$ cat config.mk
export PLATFORM = ihp-sg13g2
export DESIGN_NAME = store_buffer
export DESIGN_NICKNAME = d
export VERILOG_FILES = /design/src/rtl/store_buffer.sv
export SDC_FILE = /design/constraint.sdc
export NUM_CORES = 1
export LEC_CHECK = 0
export BUFFER_PORTS_ARGS = -buffer_cell sg13g2_buf_4
export CAP_MARGIN = 5
export CORE_MARGIN = 20
export CORE_UTILIZATION = 55
export DETAILED_ROUTE_END_ITERATION = 12
export GPL_ROUTABILITY_DRIVEN = 0
export HOLD_SLACK_MARGIN = 0.02
export PLACE_DENSITY = 0.83
export SLEW_MARGIN = 30
export SYNTH_ARGS = -nofsm -noshare
export SYNTH_HDL_FRONTEND = slang
export SYNTH_SLANG_ARGS = --single-unit
$ cat constraint.sdc
create_clock -name Clk -period 3 [get_ports Clk]
set_clock_uncertainty 0.2 [all_clocks]
set_input_delay 0.75 -clock Clk [delete_from_list [all_inputs] [get_ports Clk]]
set_output_delay 0.75 -clock Clk [all_outputs]
set_load 0.005 [all_outputs]
$ cat src/rtl/store_buffer.sv
// Posted-store FIFO between EX/MEM and the data memory write port, with
// load-after-store hazard detection. Define STORE_FWD_EN to forward full-word stores to lw.
module store_buffer #(
  parameter int DEPTH = 4
) (
  input  logic        Clk,
  input  logic        Rst,
  input  logic        StoreValid,
  input  logic [31:0] StoreAddress,
  input  logic [31:0] StoreData,
  input  logic [1:0]  SControl,
  output logic        StoreReady,
  input  logic        LoadValid,
  input  logic [31:0] LoadAddress,
  input  logic [1:0]  LControl,
  output logic        LoadStall,
  output logic        FwdValid,
  output logic [31:0] FwdData,
  output logic        MemWrite,
  output logic [31:0] MemAddress,
  output logic [31:0] MemWriteData,
  output logic [1:0]  MemSControl,
  output logic        Empty
);

  localparam int AW = $clog2(DEPTH);

  logic [31:0]   addr_reg [DEPTH];
  logic [31:0]   data_reg [DEPTH];
  logic [1:0]    sctl_reg [DEPTH];

  logic [AW-1:0] head_reg, head_next;
  logic [AW-1:0] tail_reg, tail_next;
  logic [AW:0]   count_reg, count_next;

  logic          full;
  logic          push;
  logic          pop;
  logic          match;
  logic          fwd_ok;
  logic [DEPTH-1:0] entry_valid;
  logic [DEPTH-1:0] entry_match;

  assign full       = (count_reg == (AW+1)'(DEPTH));
  assign Empty      = (count_reg == '0);
  assign StoreReady = !full;
  assign push       = StoreValid && StoreReady;

  // An entry is live when its age relative to head is below count; the
  // subtraction wraps naturally because DEPTH is a power of two.
  genvar gi;
  generate
    for (gi = 0; gi < DEPTH; gi++) begin : g_entry
      logic [AW-1:0] age;
      assign age             = AW'(gi) - head_reg;
      assign entry_valid[gi] = ({1'b0, age} < count_reg);
      assign entry_match[gi] = entry_valid[gi] &&
                               (addr_reg[gi][31:2] == LoadAddress[31:2]);
    end
  endgenerate

  assign match = |entry_match;

`ifdef STORE_FWD_EN
  logic [AW-1:0] yng_idx;

  // Walk oldest to youngest so the last hit wins.
  always_comb begin
    yng_idx = head_reg;
    for (int k = 0; k < DEPTH; k++) begin
      if (entry_match[head_reg + AW'(k)]) begin
        yng_idx = head_reg + AW'(k);
      end
    end
  end

  assign fwd_ok   = (LControl == 2'b00) && (sctl_reg[yng_idx] == 2'b00);
  assign FwdValid = LoadValid && !full && match && fwd_ok;
  assign FwdData  = FwdValid ? data_reg[yng_idx] : 32'd0;

  logic unused_lo;
  assign unused_lo = ^LoadAddress[1:0];
`else
  assign fwd_ok   = 1'b0;
  assign FwdValid = 1'b0;
  assign FwdData  = 32'd0;

  logic unused_lo;
  assign unused_lo = ^{LoadAddress[1:0], LControl};
`endif

  assign LoadStall = LoadValid && (full || (match && !fwd_ok));
  assign MemWrite  = !Empty && (!LoadValid || LoadStall);
  assign pop       = MemWrite;

  assign MemAddress   = Empty ? 32'd0 : addr_reg[head_reg];
  assign MemWriteData = Empty ? 32'd0 : data_reg[head_reg];
  assign MemSControl  = Empty ? 2'b00 : sctl_reg[head_reg];

  always_comb begin
    head_next  = head_reg;
    tail_next  = tail_reg;
    count_next = count_reg;
    if (push) begin
      tail_next = tail_reg + 1'b1;
    end
    if (pop) begin
      head_next = head_reg + 1'b1;
    end
    case ({push, pop})
      2'b10:   count_next = count_reg + 1'b1;
      2'b01:   count_next = count_reg - 1'b1;
      default: count_next = count_reg;
    endcase
  end

  always_ff @(posedge Clk) begin
    if (!Rst) begin
      head_reg  <= '0;
      tail_reg  <= '0;
      count_reg <= '0;
    end else begin
      head_reg  <= head_next;
      tail_reg  <= tail_next;
      count_reg <= count_next;
    end
  end

  // Payload storage needs no reset: liveness comes from the pointers.
  always_ff @(posedge Clk) begin
    if (Rst && push) begin
      addr_reg[tail_reg] <= StoreAddress;
      data_reg[tail_reg] <= StoreData;
      sctl_reg[tail_reg] <= SControl;
    end
  end

endmodule
-- Yosys cells after proc, flatten, opt, wreduce, memory -nomap -nowiden
Memory sizes are Yosys's and may differ from the RTL's. A register that Yosys moved wholly into a read port is not among the register bits.
Cells that the tools add are included.
- flip-flop bits (word level): 7
- memory bits (writable): 264
- input port bits: 104
- output and inout port bits: 103
- logic and storage cells: 53
- memories: 3
- $add $sub $neg: 8
- order comparisons: 4
- equal/unequal tests: 7
- multiplexer cells: 12
- reductions and logical operators: 16
- memories (name ; depth ; bits a word ; read ports ; clocked after Yosys merged registers in ; wr ports ; RTL line ; text):
    addr_reg ; 4 ; 32 ; 5 ; 1 ; 1 ; 28 ; logic [31:0] addr_reg [DEPTH];
    data_reg ; 4 ; 32 ; 1 ; 1 ; 1 ; 29 ; logic [31:0] data_reg [DEPTH];
    sctl_reg ; 4 ; 2 ; 1 ; 1 ; 1 ; 30 ; logic [1:0] sctl_reg [DEPTH];
- operators with widths (kind ; count):
    $eq A30 B30 Y1 ; 4
    $mux W32 ; 2
    $mux W2 ; 7
    $lt A2 B3 Y1 ; 4
    $logic_and A1 B1 Y1 ; 8
    $pmux W3 S2 ; 1
    $add A2 B1 Y2 const B ; 2
    $reduce_or A4 Y1 ; 1
    $sub A1 B2 Y2 const A ; 2
    $sub A2 B2 Y2 const A ; 2
    $add A3 B1 Y3 const B ; 1
    $eq A3 B3 Y1 const B ; 1
    $logic_not A1 Y1 ; 3
    $logic_not A3 Y1 ; 1
    $sub A3 B1 Y3 const B ; 1
    $eq A2 B1 Y1 const B ; 1
    $eq A2 B2 Y1 const B ; 1
    $logic_or A1 B1 Y1 ; 2
    $mux W1 ; 2
    $reduce_bool A2 Y1 ; 1

-- Logic depth before layout (Yosys ltp)
Gate-level depths: netlist of the first run.
- word-level depth: 10
- mapped depth: 11
- mapped depth without buffers: 8

-- Worst setup path after synthesis of the first run
Ideal clock, no wire load.
- kind: input -> output
- from: input LoadAddress[21]
- to: output MemWrite
- arrival time: 1.598 ns
- data required time: 2.050 ns
- slack: 0.452 ns
- cell stages on the path: 8
- buffers on the path: 2
- cells stage by stage: buf_8 > xor2_1 > nor4_2 > nand4_1 > nor4_2 > a221oi_1 > buf_4 > a21oi_2
- cells in the longest elaborated chain, start to end: 7
- elaborated cells between the ends (all ways): 13
- classes of those cells: eq/ne (4); reduce/logical (9)
- ends and longest elaborated chain (what ; RTL line ; text):
    start, declared ; 14 ; input logic [31:0] LoadAddress,
    $eq A30 B30 Y1 ; 58 ; (addr_reg[gi][31:2] == LoadAddress[31:2]);
    $logic_and A1 B1 Y1 ; 57 ; assign entry_match[gi] = entry_valid[gi] &&
    $reduce_or A4 Y1 * ; 62 ; assign match = |entry_match;
    $logic_or A1 B1 Y1 * ; 92 ; assign LoadStall = LoadValid && (full || (match && !fwd_ok));
    $logic_and A1 B1 Y1 * ; 92 ;
    $logic_or A1 B1 Y1 * ; 93 ; assign MemWrite = !Empty && (!LoadValid || LoadStall);
    $logic_and A1 B1 Y1 * ; 93 ;
    end, declared ; 19 ; output logic MemWrite,
Every way passes the cells marked *; elsewhere a longest branch is shown, timed or not.

-- Worst setup path after layout of the first run
- from: input LoadAddress[2]
- to: output MemWrite
Same word-level chain as after synthesis.

==> out/results.ini, run 1 <==
[pwr]
ir_drop_uv=4427
clock_power_share=0.263
p_leak_nw=1139
combPwrFrac=0.190
swShare=0.1961
power_switching_mw=2.447
p_int_mw=10.03
cellPowerDensity_mw_per_mm2=393.5
pwr-share-seq=0.547

[global_route]
overflow=0
grt_max_degree=9
antenna_found_initial=0
gr-usage-all-layers=0.09914
grt_pass1_wl_um=73840
grt_pass1_vias=9462

[drt]
postRouteAntennaNets=0
drt_iter0_markers=413
routed_wl_um=49640
avgViaCountPerCell=5.710
num_vias=8656
wl_per_cell_um=32.74
drtPass1Iterations=5
drc=0

[clock_tree]
cts_max_level=3
clkSinkCount=273
clockRootBuffer=buf_8
cts_buffer_depth=3
post_cts_resized=0
numCtsBuffers=44
cts_tree=done
clk_pin_slew_ps=20
clk_latency_ps=310
hold_buffers=0
cts_setup_buffers=0

[critical_path]
r2r_start=count_reg[0]
critPathMaxFanout=2
worstPathArrival_ps=1990
cp-start-kind=input port
crit_type=in -> out
crit_start=LoadAddress[2]
r2r_cells=9
worst_setup_path_end_kind=primary output
required_ps=2050

[hold_path]
hold_path_depth=1
hold_path.startpoint=data_reg[2][10]
hp-class=reg -> reg

[sta]
min_period_ps=2938
final.setup.tns_ps=0
hold_viol=0
finalSetupViolations=0
slew_viol_final=0
rsz0062_at_grt=false
period_share=0.9792
max_freq_mhz=340.4
setup_slack_ps=62.38
slew-limit-headroom=0.8182
tightest_slew_ps=455.9
drv_fanout=0

[place]
dpl_worst_slack_ps=123.9
placed_cells=1465
io_buffer_count=169
post-dp-hpwl_um=39640

[synth]
syn_area_per_cell_um2=25.36
synth-seq-cells=273
syn_inst=1015
synthFlopType=dfrbpq_1
synth.distinct_cells=35
yosysSeqAreaShare=0.5196
yosys_warnings=1
syn_area_mm2=0.02574

[floorplan]
die_area_mm2=0.06570
nWellTaps=0
die_w_um=256.3
die_h_um=256.3
core_area_mm2=0.04572
io_pins=207
initial_core_util=0.5629
rows=56

[run_status]
status=finished clean

[cells_and_area]
syn_to_final_growth_pct=23.16
drive_gt1_frac=0.1695
diodes=0
final_nets=1615
fin_cells=1516
finish.utilization=0.6933

[flow_run]
max-cap-violations=0

power groups by stage:
stage	logic [mW]	registers, mW	clock network, mW
3_3_place_gp	2.32	6.81	0
6_report	2.37	6.82	3.29
3_5_place_dp	2.35	6.86	0
5_1_grt	2.55	6.91	3.44
4_1_cts	2.38	6.82	3.31
2_1_floorplan	1.69	6.66	0
worst paths after layout:
path,end,slack (ps)
hold / removal,data_reg[2][10],110
hold reg to reg,data_reg[2][10],110
setup / recovery,MemWrite,60
setup reg to reg,addr_reg[2][15],700
through the flow:
| step | hold WS (ps) | cell area [um2] | power [mW] |
|---|---|---|---|
| CTS | 117.6 | 31690 | 12.51 |
| global route | 123.8 | 31700 | 12.90 |
| global placement | 107.7 | 29610 | 9.124 |
| floorplan | 98.60 | 27940 | 8.350 |
| finish | 114.2 | 31700 | 12.47 |
| detailed placement | 109.3 | 29610 | 9.210 |
synth_stat cells (7+ instances only):
library cell / count / share of area
dfrbpq_1: 273 / 0.52
mux2_1: 264 / 0.19
xnor2_1: 85 / 0.048
nor2b_1: 67 / 0.024
mux4_1: 66 / 0.098
buf_1: 57 / 0.016
xor2_1: 41 / 0.023
buf_8: 34 / 0.031
nand4_1: 23 / 0.0097
buf_4: 17 / 0.0096
a21oi_1: 9 / 0.0032
nor4_1: 9 / 0.0038
buf_2: 8 / 0.0028
and2_1: 7 / 0.0025
nand2_1: 7 / 0.0020
nand2b_1: 7 / 0.0025
nand3_1: 7 / 0.0025
layout make-up:
| class | instances | area [um2] |
|---|---|---|
| Inverter | 3 | 16.33 |
| Multi-Input combinational cell | 621 | 10800 |
| Timing Repair Buffer | 262 | 3204 |
| Fill cell | 1928 | 14030 |
| Tie cell | 306 | 2221 |
| Sequential cell | 273 | 13370 |
| Clock buffer | 50 | 2072 |
| Clock inverter | 1 | 5.443 |
placed cells by master (no fill, tap or decap):
cell type and n:
buf_8 9, nand2b_1 7, nor4_2 6, buf_2 22, buf_1 66, xnor2_1 85, nor2_1 5, tiehi 273
a21oi_1 9, nand2_1 7, buf_16 41, inv_1 4, nor4_1 9, and3_1 1, and4_1 1, or2_1 1
a21oi_2 1, nor3_1 1, mux4_1 66, nor2b_1 67, nand4_1 23, or4_1 1, nand2_2 1, and2_1 7
a22oi_1 1, a21o_1 1, mux2_1 264, nand3b_1 2, tielo 33, dfrbpq_1 273, nor3_2 3, a221oi_1 1
o21ai_1 3, xor2_1 41, nand3_1 7, buf_4 174
layer usage:
metal | track usage | up-vias | wire, um | share of wire
Metal1 | - | 4571 | - | -
Metal2 | 0.2557 | 3931 | 27220 | 0.55
Metal3 | 0.1503 | 150 | 21170 | 0.43
Metal4 | 0.002327 | 4 | 1224 | 0.025
Metal5 | 0 | - | 30 | 0.00060
logic make-up after synthesis:
logic type	Yosys count	synth area share
compound gates	16	0.006273
mux	330	0.2838
other cells	2	0.0005640
xor+xnor	126	0.07106
simple gates	149	0.05837
flops	273	0.5196
buf+inv	119	0.06028
critical path: stages:
cell and delay, ps:
buf_4 70, xnor2_1 190, nand4_1 230, nor4_2 220
nand3_1 120, buf_2 110, and3_1 110, a21oi_2 80
buf_4 110
Note: power is estimated with default switching activity, not from simulation.
==> inputs of run 2 (changes only) <==
--- a/config.mk
+++ b/config.mk
@@ -13,6 +13,7 @@
 export GPL_ROUTABILITY_DRIVEN = 0
 export HOLD_SLACK_MARGIN = 0.02
 export PLACE_DENSITY = 0.83
+export RECOVER_POWER = 25
 export SLEW_MARGIN = 30
 export SYNTH_ARGS = -nofsm -noshare
 export SYNTH_HDL_FRONTEND = slang
==> run 2 against run 1 <==
Clock power barely moved. Combinational power barely moved. Utilization fell by 0.11 points. Critical path depth did not move. Via count rose by 0.47%. Clock-buffer cell count did not move. Highest routed layer is now Metal4.
==> out/results.ini, run 2 (synthesis results as in run 1) <==
[floorplan]
die_area_mm2=0.06570  ; unchanged
core_area_mm2=0.04572  ; unchanged
die_h_um=256.3  ; unchanged
io_pins=207  ; unchanged
die_w_um=256.3  ; unchanged
nWellTaps=0  ; unchanged
initial_core_util=0.5629  ; unchanged
rows=56  ; unchanged

[cells_and_area]
syn_to_final_growth_pct=22.96
final_area_mm2=0.03165  ; -0.16%
drive_gt1_frac=0.1623  ; -0.007256
finish.utilization=0.6921  ; -0.001111
final_nets=1615  ; unchanged
n_fill_cell=1935  ; +0.36%
fin_cells=1516  ; unchanged
diodes=0  ; unchanged
final_cell_mix=273 x dfrbpq_1, 273 x tiehi, 264 x mux2_1

[critical_path]
crit_chain=buf_4 > xnor2_1 > nand4_1 > nor4_2 > nand3_1 > buf_2 > and3_1 > a21oi_2 > buf_4
required_ps=2050  ; about the same
r2r_start=count_reg[0]
worst_setup_path_end_kind=primary output
rrSetupSlack_ps=400  ; -300 ps
slowest_stage=nand4_1
path_delay_family=simple AND/OR/NAND/NOR gates
worstPathArrival_ps=1990  ; about the same
max_stage_delay_ps=240  ; about the same
path_common_cell=buf_4
r2r_cells=8  ; -1
crit_buf_inv=3  ; unchanged
cp-start-kind=input port
critPathMaxFanout=2  ; unchanged
crit_type=in -> out
timing.rr.end=data_reg[0][20]

[sta]
finalSetupViolations=0  ; unchanged
max_freq_mhz=339.9  ; -0.15%
slew-limit-headroom=0.6857  ; -0.1325
min_period_ps=2942  ; +4.349 ps
final.setup.tns_ps=0  ; unchanged
hold_viol=0  ; unchanged
rsz0062_at_grt=false
tightest_slew_ps=788.1  ; +332.3 ps
period_share=0.9807  ; +0.001450
drv_fanout=0  ; unchanged
slew_viol_final=0  ; unchanged

[drt]
num_vias=8697  ; +0.47%
avgViaCountPerCell=5.737  ; +0.47%
routed_wl_um=49610  ; about the same
wl_per_cell_um=32.72  ; about the same
drtPass1Iterations=5  ; unchanged
postRouteAntennaNets=0  ; unchanged
drt_iter0_markers=431  ; +4.4%
drc=0  ; unchanged

[place]
place_area_mm2=0.02961  ; unchanged
post-dp-hpwl_um=39640  ; unchanged
io_buffer_count=169  ; unchanged
placed_cells=1465  ; unchanged

[hold_path]
hold_path_depth=1  ; unchanged
holdPathEnd=data_reg[2][10]
hold_path.startpoint=data_reg[2][10]
hp-class=reg -> reg

[global_route]
overflow=0  ; unchanged
gr-usage-all-layers=0.09914  ; unchanged
grt_pass1_vias=9462  ; unchanged
grt_pass1_wl_um=73840  ; unchanged
antenna_found_initial=0  ; unchanged
grt_max_degree=9  ; unchanged

[clock_tree]
hold_buffers=0  ; unchanged
numCtsBuffers=44  ; unchanged
cts_tree=done
cts_buffer_depth=3  ; unchanged
clkSinkCount=273  ; unchanged
clockRootBuffer=buf_8
cts_max_level=3  ; unchanged
post_cts_resized=0  ; unchanged
cts_setup_buffers=0  ; unchanged
clk_latency_ps=310  ; about the same
clk_pin_slew_ps=20  ; about the same

[pwr]
p_leak_nw=1140  ; about the same
ir_drop_uv=4442  ; +0.34%
cellPowerDensity_mw_per_mm2=394.0  ; +0.12%

[run_status]
status=finished clean

[flow_run]
max-cap-violations=0  ; unchanged

==> run 2: cell count changes in the layout (fill, tap and decap cells not counted), sizes merged <==
cell,previous run,this run
buf,312,311
dlygate4sd2,0,1
==> run 2: cell type report <==
type / count / area [um2] / share of cell area
Multi-Input combinational cell: 621 / 10790 / 0.3410
Clock buffer: 50 / 2072 / 0.06547
Timing Repair Buffer: 262 / 3168 / 0.1001
Sequential cell: 273 / 13370 / 0.4226
Clock inverter: 1 / 5.443 / 0.0001720
Tie cell: 306 / 2221 / 0.07018
Inverter: 3 / 16.33 / 0.0005160
==> run 2: routing by layer <==
metal   up-vias  track usage  routed length, um
Metal4        0     0.002327               1516
Metal5        -            0                  0
Metal2     3953       0.2557              26920
Metal1     4572            -                  -
Metal3      172       0.1503              21170
==> run 2: where the power goes <==
group          switching [mW]  internal, mW
Sequential              0.496          6.32
Clock                    1.09          2.20
Combinational           0.861          1.50
==> run 2: metrics by stage <==
step | setup slack (ps) | hold slack (ps) | total power, mW
after CTS | 65.70 | 117.6 | 12.51
final | 58.03 | 114.2 | 12.47
after global placement | 81.33 | 107.7 | 9.124
after floorplan | 451.5 | 98.60 | 8.350
after detailed placement | 123.9 | 109.3 | 9.210
after global routing | 9.556 | 123.8 | 12.89
==> run 2: worst register-to-register path: cells and delay by family (launching register included) <==
| kind | cells | stage delay, ps |
|---|---|---|
| buffers and inverters | 3 | 770 |
| multiplexers | 1 | 190 |
| flip-flops | 1 | 260 |
| AND/OR/NAND/NOR | 4 | 1050 |
==> run 2: worst max path at each step <==
stage | start | endpoint | slack, ps | depth (start not counted)
after floorplan | LoadAddress[21] | MemWrite | 450 | 8
after global placement | LoadAddress[2] | MemWrite | 80 | 9
after detailed placement | LoadAddress[2] | MemWrite | 120 | 9
after CTS | LoadAddress[2] | MemWrite | 70 | 9
after global routing | LoadAddress[2] | MemWrite | 10 | 9
final | LoadAddress[2] | MemWrite | 60 | 9
==> inputs of run 3 (changes only) <==
--- a/config.mk
+++ b/config.mk
@@ -12,7 +12,7 @@
 export DETAILED_ROUTE_END_ITERATION = 12
 export GPL_ROUTABILITY_DRIVEN = 0
 export HOLD_SLACK_MARGIN = 0.02
-export PLACE_DENSITY = 0.83
+export PLACE_DENSITY = 0.79
 export RECOVER_POWER = 25
 export SLEW_MARGIN = 30
 export SYNTH_ARGS = -nofsm -noshare
==> run 3 against run 2 <==
Setup slack better by 10 ps. Register-to-register slack improved by 140 ps. Sequential power about the same. Via count shrank 1.2%. Non-clock buffer count unchanged. Combinational power is essentially flat. First-iteration DRC count decreased by 13%. Clock-buffer cell count stayed put. Maximum frequency rose by 0.35%. Utilization up 0.067 points. Critical endpoint unchanged. Largest cell class unchanged. Highest routed layer unchanged.
==> out/results.ini, run 3 (synthesis results as in run 1) <==
[global_route]
overflow=0  ; unchanged
gr-usage-all-layers=0.09960  ; +0.0004536
grt_pass1_vias=9571  ; +1.2%
grt_pass1_wl_um=73990  ; +0.20%
antenna_found_initial=0  ; unchanged
grt_max_degree=9  ; unchanged

[clock_tree]
clk_latency_ps=300  ; about the same
cts_tree=done
clk_pin_slew_ps=20  ; about the same
clkSinkCount=273  ; unchanged
cts_buffer_depth=3  ; unchanged
cts_max_level=3  ; unchanged
numCtsBuffers=44  ; unchanged
clockRootBuffer=buf_8

[sta]
min_period_ps=2932  ; -10.12 ps
finalSetupViolations=0  ; unchanged
slew_viol_final=0  ; unchanged
rsz0062_at_grt=false
tightest_slew_ps=429.9  ; -358.3 ps
setup_slack_ps=68.15  ; +10.12 ps
slew-limit-headroom=0.8285  ; +0.1429
max_freq_mhz=341.1  ; +0.35%
final.setup.tns_ps=0  ; unchanged
period_share=0.9773  ; -0.003373
drv_fanout=0  ; unchanged
hold_viol=0  ; unchanged

[critical_path]
path_depth=9  ; unchanged
crit_type=in -> out
r2r_start=count_reg[0]
r2r_cells=10  ; +2
crit_chain=buf_4 > xor2_1 > nor4_1 > nand4_1 > nor4_2 > a221oi_1 > buf_4 > a21oi_2 > buf_4
worst_setup_path_end_kind=primary output
required_ps=2050  ; about the same
cp-start-kind=input port
path_delay_family=simple AND/OR/NAND/NOR gates
worstPathArrival_ps=1980  ; about the same
slowest_stage=nor4_1
timing.rr.end=addr_reg[3][26]
path_common_cell=buf_4
rrSetupSlack_ps=540  ; +140 ps
max_stage_delay_ps=270  ; +30 ps
crit_buf_inv=3  ; unchanged
critPathMaxFanout=4  ; +2

[drt]
postRouteAntennaNets=0  ; unchanged
drc=0  ; unchanged
drt_iter0_markers=375  ; -13%
wl_per_cell_um=32.94  ; +0.68%
num_vias=8591  ; -1.2%
routed_wl_um=49940  ; +0.68%
avgViaCountPerCell=5.667  ; -1.2%
drtPass1Iterations=4  ; -1

[pwr]
power_mw=12.48  ; about the same
p_leak_nw=1126  ; -1.2%
ir_drop_uv=7472  ; +68%
cellPowerDensity_mw_per_mm2=394.0  ; about the same

[cells_and_area]
final_nets=1615  ; unchanged
drive_gt1_frac=0.1603  ; -0.001979
multiInputGateArea_mm2=0.01080  ; about the same
diodes=0  ; unchanged
register_area_mm2=0.01337  ; unchanged
syn_to_final_growth_pct=23.08  ; about the same
final_area_mm2=0.03168  ; about the same
final_cell_mix=273 x dfrbpq_1, 273 x tiehi, 264 x mux2_1
n_fill_cell=1988  ; +2.7%

[place]
dpl_worst_slack_ps=64.45  ; -59.48 ps
place_area_mm2=0.02959  ; about the same
io_buffer_count=169  ; unchanged
post-dp-hpwl_um=39600  ; -0.11%

[hold_path]
hold_path_depth=1  ; unchanged
holdPathEnd=data_reg[2][6]
hp-class=reg -> reg
hold_path.startpoint=data_reg[2][6]

[run_status]
status=finished clean

[floorplan]
io_pins=207  ; unchanged
die_w_um=256.3  ; unchanged
rows=56  ; unchanged
die_area_mm2=0.06570  ; unchanged
initial_core_util=0.5629  ; unchanged
die_h_um=256.3  ; unchanged
nWellTaps=0  ; unchanged
core_area_mm2=0.04572  ; unchanged

[flow_run]
max-cap-violations=0  ; unchanged

==> run 3: routing by layer <==
layer / vias up / track usage / wire length (um) / share of wire
Metal5: - / 0 / 0 / 0
Metal2: 3897 / 0.2510 / 27630 / 0.55
Metal3: 110 / 0.1560 / 21420 / 0.43
Metal1: 4584 / - / - / -
Metal4: 0 / 0.001795 / 891 / 0.018
==> run 3: worst max-delay path by stage <==
| stage | end | startpoint | slack (ps) |
|---|---|---|---|
| after floorplan | MemWrite | LoadAddress[21] | 450 |
| after global placement | MemWrite | LoadAddress[2] | 80 |
| after detailed placement | MemWrite | LoadAddress[2] | 60 |
| after global routing | MemWrite | LoadAddress[19] | 7 |
| after CTS | MemWrite | LoadAddress[2] | 40 |
| final | MemWrite | LoadAddress[19] | 70 |
==> run 3: worst reg2reg max path, stage delays in order (launching register included) <==
cell      delay [ps]
dfrbpq_1         270
buf_1            190
nand2b_1         130
nand2b_1         150
nand3_1          160
inv_1            100
nand3_1          380
buf_4            230
buf_2            120
buf_1            230
mux2_1           190
==> run 3: timing repair <==
item / CTS / global route
setup buffers: 0 / 1
hold buffers: 0 / 0
gates resized for setup: 0 / 1
setup endpoints to repair: 0 / 18
==> run 3: layout make-up <==
type	count	share of cell area
flip-flops and latches	273	0.4222
inverters	3	0.0005155
repair buffers	262	0.1008
multi-input cells	621	0.3409
clock buffers	50	0.06541
clock inverters	1	0.0001718
tie cells	306	0.07011
==> run 3: through the flow <==
stage | utilization | cells | hold WS (ps)
after floorplan | - | 1319 | 98.60
after global routing | 0.6928 | 1516 | 124.6
after CTS | 0.6927 | 1515 | 117.6
after detailed placement | 0.6472 | 1464 | 109.4
final | 0.6928 | 1516 | 115.2
after global placement | 0.6471 | 1463 | 107.8
==> run 3: power by group <==
group	internal, mW	switching [mW]	total, mW
registers	6.32	0.501	6.83
logic	1.51	0.858	2.36
clock network	2.20	1.09	3.29
